<file path="src/rtl/alu_pkg.sv">
`default_nettype none
// ============================================================================
//  Module      : alu_pkg
//  Description : Shared ALUOp / funct encodings and ALU control codes for the
//                ALU issue stage and its control decoder.
//  Revision    : 1.0  initial release
// ============================================================================
package alu_pkg;

    // ALUOp field driven by the main decoder
    localparam logic [1:0] c_aluop_mem   = 2'b00;  // lw/sw address add
    localparam logic [1:0] c_aluop_beq   = 2'b01;  // branch compare subtract
    localparam logic [1:0] c_aluop_rtype = 2'b10;  // use funct field

    // R-type funct encodings understood by the ALU
    localparam logic [5:0] c_funct_add = 6'b100000;
    localparam logic [5:0] c_funct_sub = 6'b100010;
    localparam logic [5:0] c_funct_and = 6'b100100;
    localparam logic [5:0] c_funct_or  = 6'b100101;
    localparam logic [5:0] c_funct_slt = 6'b101010;

    // ALU control codes presented on aluControl
    localparam logic [2:0] ALU_ADD = 3'b010;
    localparam logic [2:0] ALU_SUB = 3'b110;
    localparam logic [2:0] ALU_AND = 3'b000;
    localparam logic [2:0] ALU_OR  = 3'b001;
    localparam logic [2:0] ALU_SLT = 3'b111;

    // Decoder result: control code plus an illegal-instruction marker
    typedef struct packed {
        logic [2:0] code;
        logic       illegal;
    } alu_dec_t;

endpackage
`default_nettype wire

</file>
<file path="src/rtl/alu_ctrl_decode.sv">
`default_nettype none
// ============================================================================
//  Module      : alu_ctrl_decode
//  Description : Combinational ALUOp/funct to ALU control decoder. Unknown
//                encodings fall back to ADD and raise the illegal flag so the
//                ALU never sees a code outside the supported five.
//  Revision    : 1.0  initial release
// ============================================================================
module alu_ctrl_decode
    import alu_pkg::*;
(
    input  logic [1:0] alu_op,
    input  logic [5:0] funct,
    output alu_dec_t   dec
);

    // Map ALUOp and funct onto a control code; default is a safe ADD
    always_comb begin
        dec.code    = ALU_ADD;
        dec.illegal = 1'b0;
        case (alu_op)
            c_aluop_mem: dec.code = ALU_ADD;
            c_aluop_beq: dec.code = ALU_SUB;
            c_aluop_rtype: begin
                case (funct)
                    c_funct_add: dec.code = ALU_ADD;
                    c_funct_sub: dec.code = ALU_SUB;
                    c_funct_and: dec.code = ALU_AND;
                    c_funct_or:  dec.code = ALU_OR;
                    c_funct_slt: dec.code = ALU_SLT;
                    default:     dec.illegal = 1'b1;
                endcase
            end
            default: dec.illegal = 1'b1;
        endcase
    end

endmodule
`default_nettype wire

</file>
<file path="src/rtl/alu_issue_stage.sv">
`default_nettype none
// ============================================================================
//  Module      : alu_issue_stage
//  Description : Two-register pipeline slice around an external combinational
//                ALU. Stage 1 holds decoded control and operands that feed the
//                ALU; stage 2 captures the ALU result, branch outcome and the
//                illegal marker. Valid/ready on both sides, flush, and a
//                saturating count of illegal ops retired from stage 2.
//  Revision    : 1.0  initial release
// ============================================================================
module alu_issue_stage
    import alu_pkg::*;
#(
    parameter int WIDTH = 32,
    parameter int CNT_W = 8
) (
    input  logic             clk,
    input  logic             reset,
    input  logic             in_valid,
    output logic             in_ready,
    input  logic [1:0]       alu_op,
    input  logic [5:0]       funct,
    input  logic [WIDTH-1:0] rs_data,
    input  logic [WIDTH-1:0] rt_data,
    input  logic [WIDTH-1:0] imm,
    input  logic             alu_src,
    input  logic             is_branch,
    input  logic             flush,
    output logic [WIDTH-1:0] alu_in1,
    output logic [WIDTH-1:0] alu_in2,
    output logic [2:0]       alu_control,
    input  logic [WIDTH-1:0] alu_result,
    input  logic             alu_zero,
    output logic             out_valid,
    input  logic             out_ready,
    output logic [WIDTH-1:0] out_result,
    output logic             branch_taken,
    output logic             illegal_op,
    output logic [CNT_W-1:0] illegal_count
);

    localparam logic [CNT_W-1:0] c_cnt_max = {CNT_W{1'b1}};

    // Stage 1 (ALU input side)
    logic             r_s1_valid;
    logic [WIDTH-1:0] r_alu_in1;
    logic [WIDTH-1:0] r_alu_in2;
    logic [2:0]       r_alu_control;
    logic             r_s1_branch;
    logic             r_s1_illegal;

    // Stage 2 (ALU result side)
    logic             r_s2_valid;
    logic [WIDTH-1:0] r_out_result;
    logic             r_branch_taken;
    logic             r_illegal_op;
    logic [CNT_W-1:0] r_illegal_count;

    alu_dec_t w_dec;
    logic     w_s2_adv;
    logic     w_s1_adv;
    logic     w_accept;
    logic     w_retire;

    alu_ctrl_decode u_decode (
        .alu_op (alu_op),
        .funct  (funct),
        .dec    (w_dec)
    );

    assign w_s2_adv = ~r_s2_valid | out_ready;
    assign w_s1_adv = r_s1_valid & w_s2_adv;
    assign in_ready = ~flush & (~r_s1_valid | w_s2_adv);
    assign w_accept = in_valid & in_ready;
    // A stage-2 op flushed on the same edge does not count as retired
    assign w_retire = r_s2_valid & out_ready & ~flush;

    // Stage 1: capture decoded op and muxed operands on accept
    always_ff @(posedge clk) begin
        if (reset) begin
            r_s1_valid    <= 1'b0;
            r_alu_in1     <= '0;
            r_alu_in2     <= '0;
            r_alu_control <= ALU_ADD;
            r_s1_branch   <= 1'b0;
            r_s1_illegal  <= 1'b0;
        end else if (flush) begin
            r_s1_valid <= 1'b0;
        end else if (w_accept) begin
            r_s1_valid    <= 1'b1;
            r_alu_in1     <= rs_data;
            r_alu_in2     <= alu_src ? imm : rt_data;
            r_alu_control <= w_dec.code;
            r_s1_branch   <= is_branch;
            r_s1_illegal  <= w_dec.illegal;
        end else if (w_s1_adv) begin
            r_s1_valid <= 1'b0;
        end
    end

    // Stage 2: capture the ALU result when stage 1 moves forward
    always_ff @(posedge clk) begin
        if (reset) begin
            r_s2_valid     <= 1'b0;
            r_out_result   <= '0;
            r_branch_taken <= 1'b0;
            r_illegal_op   <= 1'b0;
        end else if (flush) begin
            r_s2_valid <= 1'b0;
        end else if (w_s1_adv) begin
            r_s2_valid     <= 1'b1;
            r_out_result   <= alu_result;
            r_branch_taken <= r_s1_branch & alu_zero;
            r_illegal_op   <= r_s1_illegal;
        end else if (out_ready) begin
            r_s2_valid <= 1'b0;
        end
    end

    // Saturating count of illegal ops handed to the memory stage
    always_ff @(posedge clk) begin
        if (reset) begin
            r_illegal_count <= '0;
        end else if (w_retire && r_illegal_op && (r_illegal_count != c_cnt_max)) begin
            r_illegal_count <= r_illegal_count + 1'b1;
        end
    end

    assign alu_in1       = r_alu_in1;
    assign alu_in2       = r_alu_in2;
    assign alu_control   = r_alu_control;
    assign out_valid     = r_s2_valid;
    assign out_result    = r_out_result;
    assign branch_taken  = r_branch_taken;
    assign illegal_op    = r_illegal_op;
    assign illegal_count = r_illegal_count;

endmodule
`default_nettype wire
</file>
<file path="config.mk">
export PLATFORM = ihp-sg13g2
export DESIGN_NAME = alu_issue_stage
export DESIGN_NICKNAME = d
export VERILOG_FILES = /design/src/rtl/alu_pkg.sv /design/src/rtl/alu_ctrl_decode.sv /design/src/rtl/alu_issue_stage.sv
export SDC_FILE = /design/constraint.sdc
export NUM_CORES = 1
export LEC_CHECK = 0
export ABC_CLOCK_PERIOD_IN_PS = 1600
export BUFFER_PORTS_ARGS = -buffer_cell sg13g2_buf_1
export CORE_MARGIN = 20
export CORE_UTILIZATION = 30
export CTS_CLUSTER_SIZE = 8
export DETAILED_ROUTE_END_ITERATION = 12
export MAX_ROUTING_LAYER = Metal4
export PLACE_DENSITY_LB_ADDON = 0.05
export SETUP_SLACK_MARGIN = 0.2
export SLEW_MARGIN = 20
export SYNTH_ARGS = -nofsm -noshare
export SYNTH_HDL_FRONTEND = slang
export SYNTH_HIERARCHICAL = 1
export SYNTH_SLANG_ARGS = --single-unit
</file>
<file path="constraint.sdc">
create_clock -name clk -period 1.6 [get_ports clk]
set_input_delay 0.32 -clock clk [delete_from_list [all_inputs] [get_ports clk]]
set_output_delay 0.32 -clock clk [all_outputs]
set_load 0.02 [all_outputs]
</file>
## Yosys cells after proc, flatten, opt, wreduce, memory -nomap -nowiden

Index checks and enable logic that the tools add are counted.

| cells by class | value |
|---|---|
| mux-type cells | 9 |
| bitwise gates (word level) | 11 |
| equal/unequal tests | 8 |
| $add $sub $neg | 1 |
| reductions and logical operators | 10 |

Operators by type and width:

| cell | number |
|---|---|
| $mux W32 | 1 |
| $eq A6 B6 Y1 const B | 5 |
| $pmux W3 S4 | 1 |
| $add A8 B1 Y8 const B | 1 |
| $ne A8 B8 Y1 const B | 1 |
| $and A1 B1 Y1 | 6 |
| $pmux W3 S2 | 1 |
| $mux W1 | 5 |
| $reduce_or A5 Y1 | 1 |
| $reduce_and A2 Y1 | 2 |
| $reduce_bool A2 Y1 | 2 |
| $reduce_or A2 Y1 | 2 |
| $not A1 Y1 | 3 |
| $eq A2 B1 Y1 const B | 1 |
| $eq A2 B2 Y1 const B | 1 |
| $logic_and A1 B1 Y1 | 2 |
| $logic_not A2 Y1 | 1 |
| $or A1 B1 Y1 | 2 |
| $pmux W1 S2 | 1 |

| storage, ports and cells | value |
|---|---|
| output and inout port bits | 111 |
| register bits | 113 |

## Logic depth before layout (Yosys ltp)

Gate-level depths: netlist of the first run.

| logic depth | value |
|---|---|
| depth in word-level cells | 6 |
| depth in mapped cells | 7 |

## Hierarchy

Netlist of the first run, hierarchy kept.

Modules (own cells, without submodules):

| module | seq. area each (um2) | instances | area an instance (um2) | cells each |
|---|---|---|---|---|
| alu_issue_stage | 5535.7 | 1 | 9750.6 | 550 |
| alu_ctrl_decode | 0.0 | 1 | 183.3 | 17 |

## Worst setup path after synthesis of the first run

No wires, ideal clock.

| timing | value |
|---|---|
| path type | input to register |
| start point | input out_ready |
| end point | register r_illegal_count[6] (netlist: illegal_count[6]) |
| setup time | 138 ps |
| stages | 5 |
| arrival | 870 ps |
| slack | 592 ps |
| data required time | 1462 ps |
| buffers on the path | 1 |
| path through | and2_1 -> and4_1 -> buf_8 -> nand3_1 -> a221oi_1 |

| on the way | value |
|---|---|
| cells in the longest elaborated chain, start to end | 4 |

Ends and longest elaborated chain:

| element | RTL line | RTL |
|---|---|---|
| start, declared | alu_issue_stage.sv:35 | `input logic out_ready,` |
| $and A1 B1 Y1 (2 in series) | alu_issue_stage.sv:76 | `assign w_retire = r_s2_valid & out_ready & ~flush;` |
| $logic_and A1 B1 Y1 (2 in series) | alu_issue_stage.sv:124 | `end else if (w_retire && r_illegal_op && (r_illegal_count != c_cnt_max)) begin` |
| end signal, assigned | alu_issue_stage.sv:125 | `r_illegal_count <= r_illegal_count + 1'b1;` |
| end, declared | alu_issue_stage.sv:57 | `logic [CNT_W-1:0] r_illegal_count;` |

Every way passes these cells.
A chain may end at the register's enable or synchronous reset.

## Worst setup path after layout of the first run

| timing | value |
|---|---|
| start point | register r_s2_valid (netlist: out_valid) |
| end point | output in_ready |

| on the way | value |
|---|---|
| cells in the longest elaborated chain, start to end | 4 |

Ends and longest elaborated chain:

| element | RTL line | RTL |
|---|---|---|
| start, declared | alu_issue_stage.sv:53 | `logic r_s2_valid;` |
| start signal, assigned | alu_issue_stage.sv:104 | `r_s2_valid <= 1'b0;` |
| start signal, assigned | alu_issue_stage.sv:109 | `r_s2_valid <= 1'b0;` |
| start signal, assigned | alu_issue_stage.sv:111 | `r_s2_valid <= 1'b1;` |
| $not A1 Y1 | alu_issue_stage.sv:71 | `assign w_s2_adv = ~r_s2_valid \| out_ready;` |
| $or A1 B1 Y1 | alu_issue_stage.sv:71 |  |
| $or A1 B1 Y1 | alu_issue_stage.sv:73 | `assign in_ready = ~flush & (~r_s1_valid \| w_s2_adv);` |
| $and A1 B1 Y1 | alu_issue_stage.sv:73 |  |
| end, declared | alu_issue_stage.sv:20 | `output logic in_ready,` |

Every way passes these cells.

==> summary.txt, run 1 <==
Status
  – Outcome: finished, violations left
  – Failing checks: fanout limit

Yosys
  – Synth area leader: dfrbpq_1
  – Synthesis warning total: 4
  – Netlist cell types: 29
  – Syn avg cell area: 17.52 µm²
  – Post-synth top area share: 55.73%
  – Cell count after synthesis: 567
  – Largest cells by area after synthesis: dfrbpq_1, nand2_1, a21oi_1
  – Post-Synthesis Cell Area: 9934 µm²
  – Sequential area share after synthesis: 55.73%
  – Count of state elements after synthesis: 113

Setup path
  – Worst setup path startpoint: out_valid
  – Reg2Reg Launch Point: r_s1_valid
  – Reg-to-reg slack, setup: 0.45 ns
  – Data required, critical path: 1.28 ns
  – Crit path cell chain: nand3b_1 -> nor2b_1 -> buf_1
  – FF-to-FF path depth: 7
  – WS Path Type: reg -> out
  – Startpoint types: flip-flop
  – Slowest stage cell, crit path: dfrbpq_1
  – CP arrival: 0.97 ns
  – CP peak stage delay: 0.20 ns
  – CP Capture Type: primary output
  – Crit path max fanout: 4
  – RR Endpoint: out_result[3]

Timing
  – Max-fanout violation count: 1
  – Worst-margin pin slew: 0.2280 ns
  – RSZ-0062 raised after global routing: false
  – Min Tclk post-route: 1.293 ns
  – Max-slew headroom: 90.91%
  – Setup slack after layout: 0.3071 ns
  – Final setup fails: 0
  – Max Clk Rate: 773.4 MHz
  – Final Slew Violations: 0
  – Final hold viol count: 0
  – Setup TNS: 0 ns
  – Fin crit share: 80.81%
  – Clock Skew: 0.005348 ns

Place
  – Pre-CTS WS: 0.2095 ns
  – Dpl cell area: 12420 µm²
  – RePlAce Congestion: 0.7270
  – Port Buffer Count: 254
  – DP HPWL: 21.61 mm

Min path
  – Hold-critical path endpoint: alu_in1[7]
  – Worst Hold Depth: 3
  – Worst hold start: rs_data[7]
  – Worst Hold Class: in -> reg

Power and ir drop
  – Leakage: 1.200 µW
  – Worst VDD drop: 0.007745 V
  – P per Cell Area: 617.7 nW/µm²

Die
  – Row cnt: 47
  – Starting density of the core: 30.82%
  – Tap cell count: 0
  – Io pins: 255
  – Die height: 222.0 µm
  – Core Footprint: 32230 µm²
  – Die Wd: 222.0 µm
  – Total die area: 49270 µm²

Flow run
  – # Max-Cap Violations: 0

Final layout
  – Non-Filler Cell Area, Final: 14000 µm²
  – Area occupied by multi-input gates: 3661 µm²
  – P&R area growth vs syn: 40.95%
  – # diodes: 0
  – FILL cells: 2054
  – Nets: 1149
  – Total area of sequential cells: 5536 µm²
  – Share of layout cells above drive strength 1: 6.582%

Clocking
  – Sink Count: 113
  – Cts bufs inserted: 49
  – H-tree Lvls: 5
  – Post-CTS Setup Bufs: 0
  – Gates resized, CTS repair: 0
  – # hold bufs at CTS: 0
  – Reg clk slew, reported paths: 0.02 ns
  – Latest clock arrival within the worst-skew pair: 0.37 ns
  – Clock buffer depth: 3
  – CTS tree: done
  – Clock root cell: buf_8

Route
  – Via count of the routed design: 4940
  – Initial DRC count: 189
  – Routed Antenna Nets: 0
  – First-pass DRT Iterations: 4
  – Vias per cell: 4.853
  – Remaining DRCs: 0
  – Routed len/inst: 25.61 µm
  – Final wirelength: 26.08 mm

Global routing
  – GR Overflow Total: 0
  – Global-route wire length before repair: 39.13 mm
  – Largest net degree at the start of global routing: 17
  – Vias in the first global route: 5540
  – Initial antenna violation count: 0
  – GRT Overall Usage: 9.891%
[worst max-delay path, delay by kind of cell, from the launching register on]
family | cells | cell delay [ns]
buffers and inverters | 1 | 0.12
AND/OR/NAND/NOR | 2 | 0.28
flip-flops | 1 | 0.20
[stage by stage]
step	util [%]	total power, µW	std cells	hold slack [ns]
after global routing	43.44	8963	1018	0.09518
after floorplan	-	4338	679	0.2733
after detailed placement	38.52	4530	954	0.2878
after CTS	43.44	8727	1018	0.09139
final	43.44	8648	1018	0.1185
after global placement	38.49	4523	953	0.2839
[cell usage in the layout, fill, tap and decap left out]
cell type  Yosys  layout
and4_1         1       1
nand2b_2       1       1
o21ai_1        2       2
buf_4         10       3
or2_1          1       1
nor4_2         1       1
nand2b_1       2       2
a221oi_1       1       1
dfrbpq_1     113     113
mux2_1        34      34
buf_8         10      35
tiehi          1     113
buf_1         13     303
buf_16         4      16
nor2b_1        8       8
nand4_1        3       3
buf_2          5       9
nand3_1        7       7
a21oi_1       82      82
nand3b_1       1       1
or3_1          1       1
nand2_2        1       1
and2_1         4       4
inv_1          5      20
and3_1         3       3
nor2b_2        1       1
nor2_1        70      70
nor3_1        38      38
nand2_1      144     144
[state kept, by name, indices dropped and copies added (netlist names), 3 cells and up]
name           flops
out_result        32
alu_in2           32
alu_control        3
illegal_count      8
alu_in1           32
[per-layer routing]
layer | wire [µm] | track usage [%]
Metal2 | 13700 | 17.32
Metal4 | 197 | 0
Metal3 | 12170 | 11.81
Metal5 | 0 | -
[worst max-delay path by stage]
stage	endpoint	slack [ns]	cells past startpoint
floorplan	illegal_count[6]	0.59	5
global placement	out_result[24]	0.30	7
detailed placement	out_result[1]	0.21	8
CTS	in_ready	0.29	3
global route	in_ready	0.26	3
finish	in_ready	0.31	3
[synthesized netlist by cell type]
cell        n
nand2_2     1
nor4_2      1
nor2b_2     1
nand3_1     7
and4_1      1
a221oi_1    1
nor2_1     70
nand2b_1    2
and2_1      4
tiehi       1
or3_1       1
inv_1       5
or2_1       1
nor2b_1     8
buf_16      4
dfrbpq_1  113
o21ai_1     2
nand2b_2    1
buf_1      13
mux2_1     34
nand3b_1    1
buf_4      10
buf_2       5
nand4_1     3
a21oi_1    82
nor3_1     38
nand2_1   144
and3_1      3
buf_8      10
[report_power, final]
part / internal, µW / total [µW] / switching, µW
combinational: 201 / 502 / 300
sequential: 3960 / 3990 / 34.6
clock: 2990 / 4150 / 1170
total: 7150 / 8650 / 1500
[cell families (layout without fill, tap and decap cells)]
group,Yosys count,after routing,share of synthesized area [%]
muxes,34,34,6.210
other,1,113,0.07306
AOI/OAI and AO/OA,85,85,7.817
buffers and inverters,47,386,7.342
DFF,113,113,55.73
and+or+nand+nor,287,287,22.83
[cell type report]
type / instances / area share (%)
Timing Repair Buffer: 317 / 16.94
Clock buffer: 49 / 10.74
Sequential cell: 113 / 39.54
Multi-Input combinational cell: 406 / 26.15
Clock inverter: 15 / 0.5831
Tie cell: 113 / 5.857
Inverter: 5 / 0.1944
Power figures use the tool's default switching activity.
==> inputs of run 2 (changes only) <==
--- a/config.mk
+++ b/config.mk
@@ -5,7 +5,7 @@
 export SDC_FILE = /design/constraint.sdc
 export NUM_CORES = 1
 export LEC_CHECK = 0
-export ABC_CLOCK_PERIOD_IN_PS = 1600
+export ABC_CLOCK_PERIOD_IN_PS = 1300
 export BUFFER_PORTS_ARGS = -buffer_cell sg13g2_buf_1
 export CORE_MARGIN = 20
 export CORE_UTILIZATION = 30
==> constraint.sdc (replaced) <==
create_clock -name clk -period 1.3 [get_ports clk]
set_input_delay 0.26 -clock clk [delete_from_list [all_inputs] [get_ports clk]]
set_output_delay 0.26 -clock clk [all_outputs]
set_load 0.02 [all_outputs]
==> run 2 against run 1 <==
The run still ends with fanout limit unresolved. Largest power group unchanged. Utilization is 1.1 points higher. Worst hold slack worse by 0.059 ns. Register-to-register slack worse by 0.21 ns. Sequential cell count stayed put. Die area stayed put. Highest routed layer unchanged. Combinational power is 30% higher. Count of clock-buffer cells in the layout stayed put. Largest cell class unchanged. Global-route usage is 0.22 points lower. Clock power is 23% higher. Sequential share of layout area is 0.94 points lower. First-iteration DRC count is 17% lower.
==> summary.txt, run 2 (synthesized netlist as in run 1, its figures left out) <==
Min path
  – Worst Hold Class: in -> reg

Place
  – DP HPWL: 21.38 mm (-1.0%)
  – Port Buffer Count: 254 (unchanged)
  – RePlAce Congestion: 0.7451 (+2.5%)

Die
  – Io pins: 255 (unchanged)
  – Core Footprint: 32230 µm² (unchanged)
  – Die height: 222.0 µm (unchanged)
  – Tap cell count: 0 (unchanged)
  – Total die area: 49270 µm² (unchanged)
  – Row cnt: 47 (unchanged)
  – Starting density of the core: 30.82% (unchanged)
  – Die Wd: 222.0 µm (unchanged)

Setup path
  – Startpoint types: flip-flop
  – Crit path max fanout: 3 (-1)
  – WS Path Type: reg -> out
  – Data required, critical path: 1.04 ns (-0.24 ns)
  – CP Capture Type: primary output
  – CP arrival: 0.87 ns (-0.10 ns)

Clocking
  – Cts bufs inserted: 49 (unchanged)
  – Latest clock arrival within the worst-skew pair: 0.37 ns (about the same)
  – H-tree Lvls: 5 (unchanged)
  – Sink Count: 113 (unchanged)
  – # hold bufs at CTS: 0 (unchanged)
  – Clock root cell: buf_8
  – Reg clk slew, reported paths: 0.02 ns (about the same)
  – Clock buffer depth: 3 (unchanged)
  – CTS tree: done

Timing
  – Final hold viol count: 0 (unchanged)
  – Fin crit share: 86.80%
  – Final Slew Violations: 0 (unchanged)
  – Clock Skew: 0.004330 ns (-0.001018 ns)
  – Worst-margin pin slew: 0.1750 ns (-0.05301 ns)
  – Max Clk Rate: 886.2 MHz
  – RSZ-0062 raised after global routing: true
  – Min Tclk post-route: 1.128 ns
  – Final setup fails: 0 (unchanged)
  – Max-slew headroom: 93.02% (+2.1 points)
  – Max-fanout violation count: 1 (unchanged)
  – Min Hold Slack: 0.05925 ns (-0.05921 ns)
  – Setup TNS: 0 ns (unchanged)

Status
  – Outcome: finished, violations left
  – Failing checks: fanout limit

Route
  – Routed Antenna Nets: 0 (unchanged)
  – Remaining DRCs: 0 (unchanged)
  – Metal2 Wirelength: 13.36 mm (-2.5%)
  – Via count of the routed design: 4992 (+1.1%)
  – DR WL Metal3: 12.16 mm (about the same)
  – Initial DRC count: 156 (-17%)
  – Metal4 WL: 199 µm (+1.0%)
  – Routed len/inst: 24.95 µm (-2.6%)
  – First-pass DRT Iterations: 4 (unchanged)
  – Vias per cell: 4.842 (-0.22%)
  – Final wirelength: 25.72 mm (-1.4%)

Global routing
  – GRT Overall Usage: 9.668% (-0.22 points)
  – Vias in the first global route: 5504 (-0.65%)
  – Global-route wire length before repair: 38.46 mm (-1.7%)
  – Initial antenna violation count: 0 (unchanged)
  – Largest net degree at the start of global routing: 17 (unchanged)
  – GR Overflow Total: 0 (unchanged)

Final layout
  – Nets: 1162 (+1.1%)
  – P&R area growth vs syn: 44.47%
  – Most common cell after layout, fill and taps aside: buf_1
  – # diodes: 0 (unchanged)
  – Share of layout cells above drive strength 1: 9.505% (+2.9 points)
  – Highest-count cells in the layout ignoring fill and taps: buf_1, nand2_1, tiehi, dfrbpq_1, a21oi_1

Flow run
  – # Max-Cap Violations: 0 (unchanged)

Power and ir drop
  – P per Cell Area: 743.1 nW/µm² (+20%)
  – Worst VDD drop: 0.01052 V (+36%)
  – Leakage: 1.190 µW (-0.81%)
  – Final Total Pwr: 10660 µW (+23%)
[run 2: through the flow]
step           area, µm²  cells  worst slack [ns]  util, %
2_1_floorplan      10750    679            0.3323        -
5_1_grt            14350   1031            0.1188    44.52
4_1_cts            14210   1025            0.1417    44.09
6_report           14350   1031            0.1716    44.52
3_5_place_dp       12580    958          -0.03190    39.04
3_3_place_gp       12580    957           0.07454    39.02
[run 2: layout make-up]
cell class / instances / area, µm²
clock buffer: 49 / 1504
clock inverter: 15 / 81.65
multi-input combinational: 406 / 3672
timing repair buffer: 330 / 2707
inverter: 5 / 27.22
tie: 113 / 820.1
sequential: 113 / 5539
fill: 2007 / 17880
[run 2: layer usage]
metal	share of wire (%)	global-route usage, %	vias up
Metal4	0.77	0	0
Metal3	47	11.63	40
Metal1	-	-	2777
Metal5	0	-	-
Metal2	52	16.82	2175
[run 2: worst paths after layout]
check / from / slack (ns) / end / cells after the start
min reg2reg: alu_control[0] / 0.29 / alu_control[0] / 2
max: out_valid / 0.17 / in_ready / 3
min: rs_data[19] / 0.06 / alu_in1[19] / 3
max reg2reg: out_valid / 0.24 / alu_in2[16] / 8
[run 2: repair_timing]
action,in CTS,in global routing
cloned,0,0
setup buffers,3,6
endpoints found under the setup margin,17,70
resized for setup,3,23
pin swaps,1,2
[run 2: critical path: stages (launching register included)]
cell and delay, ns:
dfrbpq_2 0.19, nand3b_1 0.11, nor2b_1 0.10, buf_2 0.11
[run 2: power by group]
group / internal [µW] / switching [µW]
Sequential: 4870 / 41.7
Combinational: 281 / 372
Clock: 3670 / 1420
==> inputs of run 3 (changes only) <==
--- a/config.mk
+++ b/config.mk
@@ -8,7 +8,8 @@
 export ABC_CLOCK_PERIOD_IN_PS = 1300
 export BUFFER_PORTS_ARGS = -buffer_cell sg13g2_buf_1
 export CORE_MARGIN = 20
-export CORE_UTILIZATION = 30
+export CORE_UTILIZATION = 45
+export CTS_BUF_LIST = sg13g2_buf_16
 export CTS_CLUSTER_SIZE = 8
 export DETAILED_ROUTE_END_ITERATION = 12
 export MAX_ROUTING_LAYER = Metal4
==> run 3 against run 2 <==
The flow still finishes with violations (fanout limit). Maximum frequency increased by 3.6%. Largest cell class unchanged. Clock skew rose by 0.0024 ns. Setup slack better by 0.039 ns. Clock power up 41%. Highest routed layer unchanged. Sequential cell count did not move. Sequential power hardly changed. Cell count up 0.58%. Wire length shrank 1.2%.
==> summary.txt, run 3 (synthesized netlist as in run 1, its figures left out) <==
Power and ir drop
  – Final Total Pwr: 12800 µW (+20%)
  – Worst VDD drop: 0.01711 V (+63%)
  – Leakage: 0.5031 µW (-58%)
  – P per Cell Area: 843.7 nW/µm² (+14%)

Global routing
  – GR Overflow Total: 0 (unchanged)
  – Global-route wire length before repair: 38.56 mm (+0.26%)
  – Vias in the first global route: 5419 (-1.5%)
  – Initial antenna violation count: 0 (unchanged)
  – Largest net degree at the start of global routing: 17 (unchanged)
  – GRT Overall Usage: 13.30% (+3.6 points)

Place
  – Pre-CTS WS: -0.06035 ns (-0.02844 ns)
  – Port Buffer Count: 254 (unchanged)
  – Placed cell count: 967 (+0.94%)
  – DP HPWL: 20.31 mm (-5.0%)
  – RePlAce Congestion: 0.7661 (+2.8%)

Final layout
  – Nets: 1168 (+0.52%)
  – Most common cell after layout, fill and taps aside: buf_1
  – Share of layout cells above drive strength 1: 9.932% (+0.43 points)
  – P&R area growth vs syn: 52.71%
  – FILL cells: 983 (-51%)
  – # diodes: 0 (unchanged)
  – Post-Layout Cell Count: 1037 (+0.58%)
  – Highest-count cells in the layout ignoring fill and taps: buf_1, nand2_1, tiehi, dfrbpq_1, a21oi_1

Die
  – Row cnt: 38 (-19%)
  – Die height: 188.6 µm (-15%)
  – Total die area: 35560 µm² (-28%)
  – Die Wd: 188.6 µm (-15%)
  – Io pins: 255 (unchanged)
  – Starting density of the core: 46.63% (+16 points)
  – Tap cell count: 0 (unchanged)
  – Core Footprint: 21300 µm² (-34%)

Timing
  – Final hold viol count: 0 (unchanged)
  – Max-slew headroom: 92.00% (-1.0 points)
  – Max Clk Rate: 918.2 MHz (+3.6%)
  – Max-fanout violation count: 1 (unchanged)
  – Setup slack after layout: 0.2110 ns (+0.03940 ns)
  – Clock Skew: 0.006779 ns (+0.002449 ns)
  – Worst-margin pin slew: 0.2005 ns (+0.02550 ns)
  – Final Slew Violations: 0 (unchanged)
  – RSZ-0062 raised after global routing: true
  – Fin crit share: 83.77% (-3.0 points)
  – Final setup fails: 0 (unchanged)
  – Setup TNS: 0 ns (unchanged)
  – Min Tclk post-route: 1.089 ns (-0.03940 ns)

Min path
  – Worst Hold Class: in -> reg
  – Worst hold start: rs_data[17]
  – Hold-critical path endpoint: alu_in1[17]
  – Worst Hold Depth: 3 (unchanged)

Flow run
  – # Max-Cap Violations: 0 (unchanged)

Clocking
  – H-tree Lvls: 5 (unchanged)
  – Reg clk slew, reported paths: 0.02 ns (about the same)
  – Clock root cell: buf_16
  – Latest clock arrival within the worst-skew pair: 0.29 ns (-0.08 ns)
  – Sink Count: 113 (unchanged)
  – # hold bufs at CTS: 0 (unchanged)
  – Cts bufs inserted: 49 (unchanged)
  – Clock buffer depth: 3 (unchanged)
  – CTS tree: done

Setup path
  – CP arrival: 0.83 ns (-0.04 ns)
  – Startpoint types: flip-flop
  – Reg2Reg Launch Point: illegal_op
  – Crit path max fanout: 4 (+1)
  – CP Capture Type: primary output
  – FF-to-FF path depth: 5 (-3)
  – Reg-to-reg slack, setup: 0.26 ns (+0.02 ns)
  – WS Path Type: reg -> out
  – RR Endpoint: illegal_count[3]
  – Data required, critical path: 1.04 ns (about the same)

Route
  – Remaining DRCs: 0 (unchanged)
  – Vias per cell: 4.936 (+2.0%)
  – Initial DRC count: 210 (+35%)
  – Routed Antenna Nets: 0 (unchanged)
  – Via count of the routed design: 5119 (+2.5%)
  – First-pass DRT Iterations: 4 (unchanged)
  – Final wirelength: 25.42 mm (-1.2%)
  – Routed len/inst: 24.51 µm (-1.7%)

Status
  – Failing checks: fanout limit
  – Outcome: finished, violations left
run 3: changes by cell type in the layout (fill, tap and decap cells not counted), sizes merged:
cell / change
buf: +6
run 3: per-layer routing:
metal	share of wire [%]	wire, µm	GRT usage [%]	vias up
Metal5	0	0	-	-
Metal4	1.2	298	0.08729	0
Metal3	44	11190	14.82	50
Metal2	55	13930	24.54	2280
Metal1	-	-	-	2789
run 3: how the worst max path moves through the flow:
stage                             endpoint  slack, ns  startpoint
after global routing              in_ready       0.15   out_valid
after global placement         alu_in2[31]       0.09       flush
final                             in_ready       0.21   out_valid
after detailed placement        alu_in2[0]      -0.06       flush
after floorplan           illegal_count[6]       0.33   out_valid
after CTS                      alu_in2[18]       0.19  r_s1_valid
run 3: cell type report:
| cell class | count | area, µm² | share of cell area (%) |
|---|---|---|---|
| Inverter | 5 | 27.22 | 0.1794 |
| Tie cell | 113 | 820.1 | 5.406 |
| Timing Repair Buffer | 336 | 2787 | 18.37 |
| Multi-Input combinational cell | 406 | 3692 | 24.34 |
| Clock buffer | 49 | 2223 | 14.65 |
| Clock inverter | 15 | 81.65 | 0.5382 |
| Sequential cell | 113 | 5539 | 36.51 |
run 3: critical path, cell delays in order, from the launching register on:
cell,delay (ns)
dfrbpq_2,0.19
nand3b_1,0.14
nor2b_2,0.13
buf_8,0.09
run 3: metrics by stage:
stage | hold slack [ns] | cell area, µm² | util (%)
3_5_place_dp | 0.2871 | 12700 | 59.59
5_1_grt | 0.1212 | 15170 | 71.21
2_1_floorplan | 0.2733 | 10750 | -
6_report | 0.1395 | 15170 | 71.21
3_3_place_gp | 0.2819 | 12690 | 59.56
4_1_cts | 0.1152 | 15060 | 70.68
run 3: report_power, final:
part           internal, µW  switching (µW)
sequential             4880            41.6
clock                  5480            1730
combinational           291             380
total                 10700            2150
run 3: what timing repair did:
action,4_1_cts,5_1_grt
pin swaps,1,1
resized for setup,5,23
setup buffers,5,1
endpoints found under the setup margin,25,69
